<file path="config.mk">
export PLATFORM = ihp-sg13g2
export DESIGN_NAME = logic_unit_pipe_flat
export DESIGN_NICKNAME = d
export VERILOG_FILES = /design/src/rtl/logic_unit_pipe_if.sv /design/src/rtl/logic_unit_pipe.sv /design/src/flat_wrapper.sv
export SDC_FILE = /design/constraint.sdc
export NUM_CORES = 1
export LEC_CHECK = 0
export ABC_AREA = 1
export BUFFER_PORTS_ARGS = -buffer_cell sg13g2_buf_2
export CAP_MARGIN = 20
export CORE_UTILIZATION = 27
export CTS_CLUSTER_SIZE = 4
export DETAILED_ROUTE_END_ITERATION = 10
export SLEW_MARGIN = 15
export SYNTH_ARGS = -nofsm -noshare
export SYNTH_HDL_FRONTEND = slang
export SYNTH_SLANG_ARGS = --single-unit
</file>
<file path="constraint.sdc">
create_clock -name clk -period 2.88 [get_ports clk]
set_clock_uncertainty 0.05 [all_clocks]
set_input_delay 0 -clock clk [delete_from_list [all_inputs] [get_ports clk]]
set_output_delay 0 -clock clk [all_outputs]
set_load 0.005 [all_outputs]
</file>
<file path="src/rtl/logic_unit_pipe_if.sv">
// Operand/result handshake bundle for logic_unit_pipe.
// Defining LU_FLAGS_EN adds the out_zero/out_neg result flags.
interface logic_unit_pipe_if #(
    parameter int N     = 32,
    parameter int TAG_W = 4
);
    logic             in_valid;
    logic             in_ready;
    logic [N-1:0]     in_a;
    logic [N-1:0]     in_b;
    logic [4:0]       in_op;
    logic [TAG_W-1:0] in_tag;
    logic             out_valid;
    logic             out_ready;
    logic [N-1:0]     out_c;
    logic [TAG_W-1:0] out_tag;
    logic             out_illegal;
`ifdef LU_FLAGS_EN
    logic             out_zero;
    logic             out_neg;
`endif

    modport slave (
        input  in_valid, in_a, in_b, in_op, in_tag, out_ready,
        output in_ready, out_valid, out_c, out_tag, out_illegal
`ifdef LU_FLAGS_EN
        , output out_zero, out_neg
`endif
    );

    modport master (
        output in_valid, in_a, in_b, in_op, in_tag, out_ready,
        input  in_ready, out_valid, out_c, out_tag, out_illegal
`ifdef LU_FLAGS_EN
        , input out_zero, out_neg
`endif
    );
endinterface

</file>
<file path="src/rtl/logic_unit_pipe.sv">
// Elastic pipelined VLIW logic unit: bitwise ops + NEG, slot tag, illegal flag, flush.
// Optional result flags (out_zero/out_neg) are enabled by defining LU_FLAGS_EN.
module logic_unit_pipe #(
    parameter int N      = 32,
    parameter int STAGES = 2,
    parameter int TAG_W  = 4
) (
    input  logic              clk,
    input  logic              rst,
    input  logic              flush,
    logic_unit_pipe_if.slave  bus
);
    localparam logic [4:0] OP_AND  = 5'b01010;
    localparam logic [4:0] OP_OR   = 5'b01011;
    localparam logic [4:0] OP_XOR  = 5'b01100;
    localparam logic [4:0] OP_NAND = 5'b01101;
    localparam logic [4:0] OP_NOR  = 5'b01110;
    localparam logic [4:0] OP_XNOR = 5'b01111;
    localparam logic [4:0] OP_NOT  = 5'b10000;
    localparam logic [4:0] OP_NEG  = 5'b10001;

    logic [N-1:0] comp_c;
    logic         comp_ill;

    always_comb begin
        comp_c   = '0;
        comp_ill = 1'b0;
        case (bus.in_op)
            OP_AND:  comp_c = bus.in_a & bus.in_b;
            OP_OR:   comp_c = bus.in_a | bus.in_b;
            OP_XOR:  comp_c = bus.in_a ^ bus.in_b;
            OP_NAND: comp_c = ~(bus.in_a & bus.in_b);
            OP_NOR:  comp_c = ~(bus.in_a | bus.in_b);
            OP_XNOR: comp_c = ~(bus.in_a ^ bus.in_b);
            OP_NOT:  comp_c = ~bus.in_a;
            OP_NEG:  comp_c = '0 - bus.in_a;
            default: comp_ill = 1'b1;
        endcase
    end

    logic [STAGES-1:0] valid_q, valid_d, load, src_v;
    logic [STAGES-1:0] ill_q, ill_d, src_ill;
    logic [N-1:0]      c_q     [STAGES];
    logic [N-1:0]      c_d     [STAGES];
    logic [N-1:0]      src_c   [STAGES];
    logic [TAG_W-1:0]  tag_q   [STAGES];
    logic [TAG_W-1:0]  tag_d   [STAGES];
    logic [TAG_W-1:0]  src_tag [STAGES];
`ifdef LU_FLAGS_EN
    logic [STAGES-1:0] zero_q, zero_d, src_zero;
    logic [STAGES-1:0] neg_q, neg_d, src_neg;
`endif

    // A stage may load when some stage at or after it is empty, or the output drains:
    // the whole valid run behind that hole shifts forward by one.
    generate
        for (genvar gi = 0; gi < STAGES; gi++) begin : g_stage
            assign load[gi] = bus.out_ready | ~(&valid_q[STAGES-1:gi]);
            if (gi == 0) begin : g_head
                assign src_v[gi]   = bus.in_valid;
                assign src_c[gi]   = comp_c;
                assign src_tag[gi] = bus.in_tag;
                assign src_ill[gi] = comp_ill;
`ifdef LU_FLAGS_EN
                assign src_zero[gi] = !comp_ill && (comp_c == '0);
                assign src_neg[gi]  = !comp_ill && comp_c[N-1];
`endif
            end else begin : g_body
                assign src_v[gi]   = valid_q[gi-1];
                assign src_c[gi]   = c_q[gi-1];
                assign src_tag[gi] = tag_q[gi-1];
                assign src_ill[gi] = ill_q[gi-1];
`ifdef LU_FLAGS_EN
                assign src_zero[gi] = zero_q[gi-1];
                assign src_neg[gi]  = neg_q[gi-1];
`endif
            end
        end
    endgenerate

    always_comb begin
        valid_d = valid_q;
        ill_d   = ill_q;
`ifdef LU_FLAGS_EN
        zero_d  = zero_q;
        neg_d   = neg_q;
`endif
        for (int k = 0; k < STAGES; k++) begin
            c_d[k]   = c_q[k];
            tag_d[k] = tag_q[k];
            if (load[k]) begin
                valid_d[k] = src_v[k];
                c_d[k]     = src_c[k];
                tag_d[k]   = src_tag[k];
                ill_d[k]   = src_ill[k];
`ifdef LU_FLAGS_EN
                zero_d[k]  = src_zero[k];
                neg_d[k]   = src_neg[k];
`endif
            end
            // Squash drops occupancy only; stale data is harmless behind a clear valid.
            if (flush) begin
                valid_d[k] = 1'b0;
            end
        end
    end

    always_ff @(posedge clk or posedge rst) begin
        if (rst) begin
            valid_q <= '0;
            ill_q   <= '0;
`ifdef LU_FLAGS_EN
            zero_q  <= '0;
            neg_q   <= '0;
`endif
            for (int k = 0; k < STAGES; k++) begin
                c_q[k]   <= '0;
                tag_q[k] <= '0;
            end
        end else begin
            valid_q <= valid_d;
            ill_q   <= ill_d;
`ifdef LU_FLAGS_EN
            zero_q  <= zero_d;
            neg_q   <= neg_d;
`endif
            for (int k = 0; k < STAGES; k++) begin
                c_q[k]   <= c_d[k];
                tag_q[k] <= tag_d[k];
            end
        end
    end

    assign bus.in_ready    = !flush && load[0];
    assign bus.out_valid   = valid_q[STAGES-1];
    assign bus.out_c       = c_q[STAGES-1];
    assign bus.out_tag     = tag_q[STAGES-1];
    assign bus.out_illegal = ill_q[STAGES-1];
`ifdef LU_FLAGS_EN
    assign bus.out_zero    = zero_q[STAGES-1];
    assign bus.out_neg     = neg_q[STAGES-1];
`endif
endmodule
</file>
<file path="src/flat_wrapper.sv">
// flat-port wrapper written by rule: the top's interface ports become plain ports
module logic_unit_pipe_flat 
#(
    parameter int N      = 32,
    parameter int STAGES = 2,
    parameter int TAG_W  = 4
)
  (clk, rst, flush, bus_in_valid, bus_in_a, bus_in_b, bus_in_op, bus_in_tag, bus_out_ready, bus_in_ready, bus_out_valid, bus_out_c, bus_out_tag, bus_out_illegal);
  logic_unit_pipe_if #(.N(N), .TAG_W(TAG_W)) bus_i ();
  input  logic clk;
  input  logic rst;
  input  logic flush;
  input wire logic [$bits(bus_i.in_valid)-1:0] bus_in_valid;
  input wire logic [$bits(bus_i.in_a)-1:0] bus_in_a;
  input wire logic [$bits(bus_i.in_b)-1:0] bus_in_b;
  input wire logic [$bits(bus_i.in_op)-1:0] bus_in_op;
  input wire logic [$bits(bus_i.in_tag)-1:0] bus_in_tag;
  input wire logic [$bits(bus_i.out_ready)-1:0] bus_out_ready;
  output wire logic [$bits(bus_i.in_ready)-1:0] bus_in_ready;
  output wire logic [$bits(bus_i.out_valid)-1:0] bus_out_valid;
  output wire logic [$bits(bus_i.out_c)-1:0] bus_out_c;
  output wire logic [$bits(bus_i.out_tag)-1:0] bus_out_tag;
  output wire logic [$bits(bus_i.out_illegal)-1:0] bus_out_illegal;
  assign bus_i.in_valid = bus_in_valid;
  assign bus_i.in_a = bus_in_a;
  assign bus_i.in_b = bus_in_b;
  assign bus_i.in_op = bus_in_op;
  assign bus_i.in_tag = bus_in_tag;
  assign bus_i.out_ready = bus_out_ready;
  assign bus_in_ready = bus_i.in_ready;
  assign bus_out_valid = bus_i.out_valid;
  assign bus_out_c = bus_i.out_c;
  assign bus_out_tag = bus_i.out_tag;
  assign bus_out_illegal = bus_i.out_illegal;
  logic_unit_pipe #(.N(N), .STAGES(STAGES), .TAG_W(TAG_W)) u_core (.clk(clk), .rst(rst), .flush(flush), .bus(bus_i));
endmodule
</file>
Yosys cells after proc, flatten, opt, wreduce, memory -nomap -nowiden:

Index checks and enable logic that the tools add are counted.

* bits in registers: 76
* input port bits: 78
* word-level logic and storage cells: 40

* add/subtract/negate cells: 1
* equal/unequal tests: 8
* mux-type cells: 6
* bitwise operators: 11
* reductions and logical operators: 6

Operators by type and width (number)
* $pmux 32 s8: 1
* $not 32->32: 4
* $and 32x32->32: 1
* $or 32x32->32: 1
* $sub 1x32->32 const A: 1
* $xor 32x32->32: 1
* $eq 5x4->1 const B: 6
* $eq 5x5->1 const B: 2
* $reduce_or 8->1: 1
* $mux 1: 5
* $reduce_bool 2->1: 2
* $not 1->1: 2
* $or 1x1->1: 2
* $reduce_and 2->1: 1
* $logic_and 1x1->1: 1
* $logic_not 1->1: 1

Logic depth before layout (Yosys ltp):

Gate-level depths: netlist of run 1.

* word-level depth: 5
* mapped depth: 15
* gate-level depth less buffers: 15

Worst setup path after synthesis of run 1:

Ideal clock, no wire load.

* path kind: input to register
* start: input bus_in_a[1]
* end: register u_core.c_q[62] (netlist name)
* library setup time: 0.129 ns
* data arrival time: 1.855 ns
* required time: 2.701 ns
* setup slack: 0.846 ns
* cell stages on the path: 15
* cell sequence: nor2_2 > nand4_1 > nor3_2 > nand4_1 > nor3_2 > nand4_1 > nor3_2 > nand4_1 > nor3_2 > nand4_1 > nor3_2 > inv_1 > nand2_1 > nand3_1 > a22oi_1

* word-level cells in the longest chain between the ends: 2

RTL lines
* start: declaration: RTL line flat_wrapper.sv:14 `input wire logic [$bits(bus_i.in_a)-1:0] bus_in_a;`
* $sub 1x32->32: RTL line logic_unit_pipe.sv:36 `OP_NEG: comp_c = '0 - bus.in_a;`
* $pmux 32 s8: RTL line logic_unit_pipe.sv:28 `case (bus.in_op)`
* end signal: indexed assignment: RTL line logic_unit_pipe.sv:128 `c_q[k] <= c_d[k];`
* end: declaration: RTL line logic_unit_pipe.sv:43 `logic [N-1:0] c_q [STAGES];`

Every way passes these cells.
A chain may end at the register's enable or synchronous reset.

Worst setup path in the final report of run 1:

* start: input bus_in_a[8]
* end: register u_core.c_q[56] (netlist name)

Same word-level chain as after synthesis.

==> impl_metrics.csv, run 1 <==
group,metric,value,unit
route,routed-via-count,5522,
logic_synthesis,synth_ff_type,"dfrbpq_1",
timing,slew_headroom,79.1,%
timing,drv_fanout,1,
timing,period_needed,2.61,ns
timing,drv_slew,0,
global_route,grt_max_degree,17,
route,vias_per_cell,5.92,
global_route,antenna_found_initial,0,
setup_path,cpPeakStageDelay,0.37,ns
timing,hold_viol_final,0,
placement,io_buffers,116,
layout,fillers,2173,
logic_synthesis,syn_area_per_cell,13.1,um2
clock_tree,cts.reportedPaths.clkPinSlew,0.03,ns
timing,setup_viol,0,
floorplan,core-area,0.0337,mm2
clock_tree,clk_latency,0.30,ns
min_path,min_to,"u_core.c_q[63]",
logic_synthesis,syn-instance-count,718,
route,first_pass_iters,4,
floorplan,start_util,27.9,%
layout,antenna_cells,0,
placement,dp_cells,826,
clock_tree,clockBufferDepth,2,
logic_synthesis,syn_area,0.00939,mm2
timing,tightest_slew,0.524,ns
setup_path,crit_path_end_kind,"flop",
setup_path,worst-path-max-fanout,6,
layout,nNetsFinal,1008,
placement,dp.final_hpwl,19900,um
layout,final_util,36.9,%
global_route,gr-usage-metal4,0.251,%
setup_path,critPathBufInv,8,
floorplan,die_w,221,um
setup_path,critPathKind,"in -> reg",
floorplan,dieArea,0.0490,mm2
logic_synthesis,synth_fp_nets,796,
setup_path,timing.rr.start,"u_core.valid_q[1]",
clock_tree,cts_tree,"done",
global_route,grt_overflow_total,0,
route,wl,25500,um
floorplan,n_tap_cell,0,
logic_synthesis,synth_xor_area_share,0.619,%
clock_tree,cts-root-buf,"buf_8",
logic_synthesis,synth_seq_cells,76,
global_route,grt_util_all_layers,6.81,%
min_path,min-delay-start,"bus_in_b[31]",
route,ant_nets,0,
global_route,top_usage_layer,"Metal2",
setup_path,arrival,2.73,ns
setup_path,r2r_cells,10,
outcome,status,"finished, violations left",
setup_path,r2r_setup_slack,0.46,ns
setup_path,critical_path_required,3.01,ns
setup_path,crit_slowest_cell,"dlygate4sd3_1",
global_route,grt_pass1_wl,37600,um
timing,fin_crit_sh,90.5,%
logic_synthesis,yosys_warnings,1,
placement,gp_congestion,0.524,
logic_synthesis,synth-simple-area-share,26.4,%
power,p_leak,1410,nW
outcome,violations,"fanout limit",
logic_synthesis,synth_mux_area_share,2.71,%
floorplan,rows,48,
timing,rsz0062_at_grt,"no",
min_path,min_delay_path_depth,5,
layout,final_common_cell,"buf_2",
setup_path,cp_num_cells,17,
clock_tree,clock_sinks,76,
route,wl_per_cell,27.3,um
logic_synthesis,synth-compound-area-share,19.0,%
setup_path,path_delay_family,"buffers and inverters",
power,ir_drop,9.62,mV
floorplan,dieHeight,221,um
clock_tree,cts-buffers-inserted,17,
global_route,gr-usage-metal3,11.4,%
clock_tree,ctsHtreeMaxLevel,4,
route,first_iter_violations,365,
layout,syn_to_final_growth,32.4,%
global_route,grt_pass1_vias,5520,
timing,clock.fmax,384,MHz
min_path,hold_path_class,"in -> reg",
setup_path,cp_cell_sequence,"dlygate4sd3_1, buf_2, inv_2, nand4_1, nor3_2, nand4_1, buf_4, nor3_2, nand4_1, nor3_2, buf_1, inv_1, nand2_1, dlygate4sd3_1, nand3_1, a22oi_1, dlygate4sd3_1",
logic_synthesis,synth_comb_area_leader,"simple AND/OR/NAND/NOR gates",
global_route,use_metal2,16.0,%
floorplan,ioPinCount,117,
layout,fin_cells,932,
layout,drive_gt1_share,16.0,%
route,drc,0,
setup_path,r2r_end,"u_core.c_q[35]",
power,powerDensity,253,mW/mm2
logic_synthesis,ys_seq_area_share,39.7,%
layout,layout_common_cells,"buf_2 (117), nand2_1 (101), inv_1 (90)",
logic_synthesis,synthDistinctLibCells,31,
timing,setup_tns,0,ns
setup_path,start_kind,"input pin",
run,max_cap_violations,0,
synth_stat cells, drive strengths merged (9+ instances only):
cell / number / area [um2]
nor3: 23 / 245
dfrbpq: 76 / 3720
buf: 69 / 561
a22oi: 45 / 488
a21oi: 28 / 254
nand2b: 21 / 191
nand4: 14 / 152
nor4: 12 / 131
inv: 92 / 524
nand2: 102 / 744
nand3: 38 / 345
nand3b: 9 / 114
a21o: 23 / 292
o21ai: 78 / 708
nor2: 49 / 359
mux2: 14 / 254
cell type report:
type | instances | area [um2] | share of cell area [%]
clock inverters | 4 | 21.8 | 0.175
multi-input cells | 481 | 4580 | 36.9
clock buffers | 17 | 749 | 6.03
repair buffers | 262 | 2830 | 22.7
flip-flops and latches | 76 | 3720 | 30.0
inverters | 92 | 526 | 4.23
where the power goes:
| part | internal [mW] | switching [mW] |
|---|---|---|
| Clock | 0.835 | 0.355 |
| Combinational | 0.200 | 0.181 |
| Sequential | 1.55 | 0.0254 |
state kept, by name, indices dropped and copies added (netlist names):
| signal | cells |
|---|---|
| u_core.c_q | 32 |
| u_core.src_tag | 4 |
| u_core.ill_q | 2 |
| u_core.valid_q | 2 |
| u_core.bus.out_tag | 4 |
| u_core.bus.out_c | 32 |
worst max path at each step:
stage | start | end | slack, ns
2_1_floorplan | bus_in_a[1] | u_core.c_q[62] | 0.85
3_3_place_gp | bus_in_a[0] | u_core.c_q[61] | 0.51
3_5_place_dp | bus_in_a[0] | u_core.c_q[61] | 0.46
4_1_cts | bus_in_a[9] | u_core.c_q[63] | 0.03
5_1_grt | bus_in_op[1] | u_core.c_q[51] | 0.09
6_report | bus_in_a[8] | u_core.c_q[56] | 0.27
timing repair:
| item | 4_1_cts | 5_1_grt |
|---|---|---|
| hold endpoints to repair | 35 | 5 |
| setup buffers | 0 | 8 |
| endpoints found under the setup margin | 0 | 2 |
| hold buffers | 72 | 6 |
| resized for setup | 0 | 1 |
worst reg2reg max path, delay by kind of cell (launching register included):
kind	cells	stage delay, ns
buffers and inverters	6	1.34
AOI/OAI and AO/OA	1	0.08
DFF	1	0.18
and+or+nand+nor	3	0.67
metal layers:
layer | vias to the layer above | wire length [um]
Metal1 | 2900 | -
Metal2 | 2493 | 12800
Metal3 | 129 | 11900
Metal4 | 0 | 785
Metal5 | - | 0
stage by stage:
| step | worst slack [ns] | hold WS, ns | area [um2] | total power, mW |
|---|---|---|---|---|
| final | 0.273 | 0.0174 | 12400 | 3.14 |
| after global routing | 0.0911 | 0.00799 | 12400 | 3.25 |
| after CTS | 0.0345 | 0.00758 | 12300 | 3.16 |
| after detailed placement | 0.464 | 0.0903 | 10300 | 1.89 |
| after global placement | 0.515 | 0.0900 | 10300 | 1.88 |
| after floorplan | 0.846 | -0.0228 | 9390 | 1.76 |
cell families after synthesis:
family	Yosys count
and+or+nand+nor	286
muxes	14
AOI/OAI and AO/OA	177
DFF	76
buffers and inverters	161
xor gates and xnor gates	4
No activity file was read; power rests on OpenSTA's default activity.
==> run 2, diff against run 1 <==
CORE_UTILIZATION = 52   (was 27)
CTS_BUF_LIST = sg13g2_buf_4 sg13g2_buf_8 sg13g2_buf_16   (was not set)
PLACE_DENSITY = 0.77   (was not set)
==> run 2 against run 1 <==
Effect of this change: the flow finishes with violations (fanout limit, setup timing); setup slack got worse by 0.28 ns; die area decreased by 42%; combinational power is 12% higher; clock power barely moved; maximum frequency decreased by 9.6%; critical path type unchanged; largest power group unchanged; highest routed layer is now Metal5.
==> impl_metrics.csv, run 2 (synthesis gave the netlist of run 1 again) <==
group,metric,value,unit
power,powerDensity,240,mW/mm2
timing,setup_viol,1,
setup_path,start_kind,"input pin",
global_route,grt_max_degree,17,
min_path,hold_path_class,"in -> reg",
route,routed-via-count,6517,
setup_path,arrival,3.18,ns
placement,post_dp_cell_area,0.0103,mm2
outcome,status,"finished, violations left",
floorplan,rows,35,
route,wl,26600,um
power,p_leak,401,nW
clock_tree,clock_sinks,76,
global_route,grt_pass1_wl,40300,um
floorplan,n_tap_cell,0,
timing,slew_headroom,82.0,%
floorplan,start_util,53.0,%
route,vias_per_cell,6.50,
clock_tree,cts-root-buf,"buf_4",
placement,gp_congestion,0.529,
layout,nNetsFinal,1078,
floorplan,dieHeight,169,um
power,ir_drop,5.96,mV
route,first_pass_iters,5,
timing,drv_fanout,1,
route,ant_nets,0,
route,top_layer_used,"Metal5",
floorplan,ioPinCount,117,
layout,final_util,75.7,%
timing,hold_ws,0.0500,ns
route,drt-metal2-wl,13400,um
floorplan,core-area,0.0177,mm2
timing,tightest_slew,0.451,ns
timing,period_needed,2.89,ns
layout,fin_area,0.0134,mm2
setup_path,critPathKind,"in -> reg",
global_route,antenna_found_initial,0,
route,wl_per_cell,26.5,um
layout,final_common_cell,"dlygate4sd3_1",
route,wl_metal3,10500,um
layout,antenna_cells,0,
layout,layout_common_cells,"dlygate4sd3_1 (126), buf_2 (120), nand2_1 (100)",
global_route,grt_util_all_layers,12.1,%
outcome,violations,"fanout limit, setup timing",
floorplan,die_w,169,um
clock_tree,clk_latency,0.46,ns
global_route,grt_pass1_vias,6065,
timing,clock.fmax,347,MHz
timing,hold_viol_final,0,
timing,post-route-worst-setup-slack,-0.00505,ns
placement,io_buffers,116,
layout,drive_gt1_share,15.6,%
layout,syn_to_final_growth,42.9,%
setup_path,critical_path_required,3.18,ns
timing,drv_slew,0,
clock_tree,clockBufferDepth,2,
run,max_cap_violations,0,
timing,fin_crit_sh,100,%
route,drc,0,
setup_path,worst-path-max-fanout,4,
clock_tree,cts.reportedPaths.clkPinSlew,0.04,ns
route,wl_metal4,2690,um
global_route,grt_overflow_total,0,
placement,dp.final_hpwl,17500,um
clock_tree,ctsHtreeMaxLevel,4,
clock_tree,cts_tree,"done",
clock_tree,cts-buffers-inserted,17,
route,first_iter_violations,658,
floorplan,dieArea,0.0287,mm2
power,finalPower,3.22,mW
placement,dp_slack,0.304,ns
setup_path,crit_path_end_kind,"flop",
## run 2: timing repair
item,in CTS,in global routing
hold buffers,129,2
setup buffers,0,26
endpoints found under the setup margin,0,9
resized for setup,0,12
endpoints found under the hold margin,54,2
## run 2: per-stage QoR
stage | TNS (ns) | std cells
2_1_floorplan | 0 | 718
3_3_place_gp | 0 | 826
3_5_place_dp | 0 | 826
4_1_cts | 0 | 976
5_1_grt | -0.262 | 1002
6_report | -0.00505 | 1002
## run 2: power by group
part,internal (mW),switching [mW]
clock,0.853,0.367
sequential,1.54,0.0277
combinational,0.233,0.194
## run 2: cell type report
type / instances / area [um2]
multi-input combinational: 481 / 4600
fill: 708 / 4300
timing repair buffer: 332 / 3810
clock inverter: 4 / 21.8
sequential: 76 / 3720
inverter: 92 / 526
clock buffer: 17 / 740
## run 2: layer usage
metal   vias to the layer above  track usage, %
Metal5                        -               0
Metal4                       12           0.748
Metal3                      459            16.9
Metal2                     3006            32.9
Metal1                     3040               -
## run 2: worst max-delay path, cell delays in order
cell and delay, ns:
dlygate4sd3_1 0.39, buf_8 0.09, nor3_2 0.12, buf_1 0.10, buf_1 0.07, buf_1 0.08
buf_1 0.09, buf_1 0.07, buf_1 0.08, buf_1 0.09, buf_1 0.08, buf_1 0.08
buf_1 0.07, buf_1 0.07, buf_1 0.07, buf_1 0.06, inv_1 0.05, nor2_1 0.09
inv_1 0.06, nand2_1 0.03, dlygate4sd3_1 0.36, nand3_1 0.07, dlygate4sd3_1 0.40, a21oi_1 0.07
dlygate4sd3_1 0.39, a21o_1 0.07
## run 2: final timing paths
check,startpoint,end,slack [ns],depth (start not counted)
min in group asynchronous,rst,u_core.c_q[56],0.18,3
max,bus_in_a[6],u_core.c_q[40],-0.005,26
min reg2reg,u_core.bus.out_c[3],u_core.bus.out_c[3],0.24,2
max in group asynchronous,rst,u_core.bus.out_c[21],1.83,6
min,bus_in_tag[0],u_core.src_tag[0],0.05,3
max reg2reg,u_core.valid_q[1],u_core.c_q[36],0.36,9
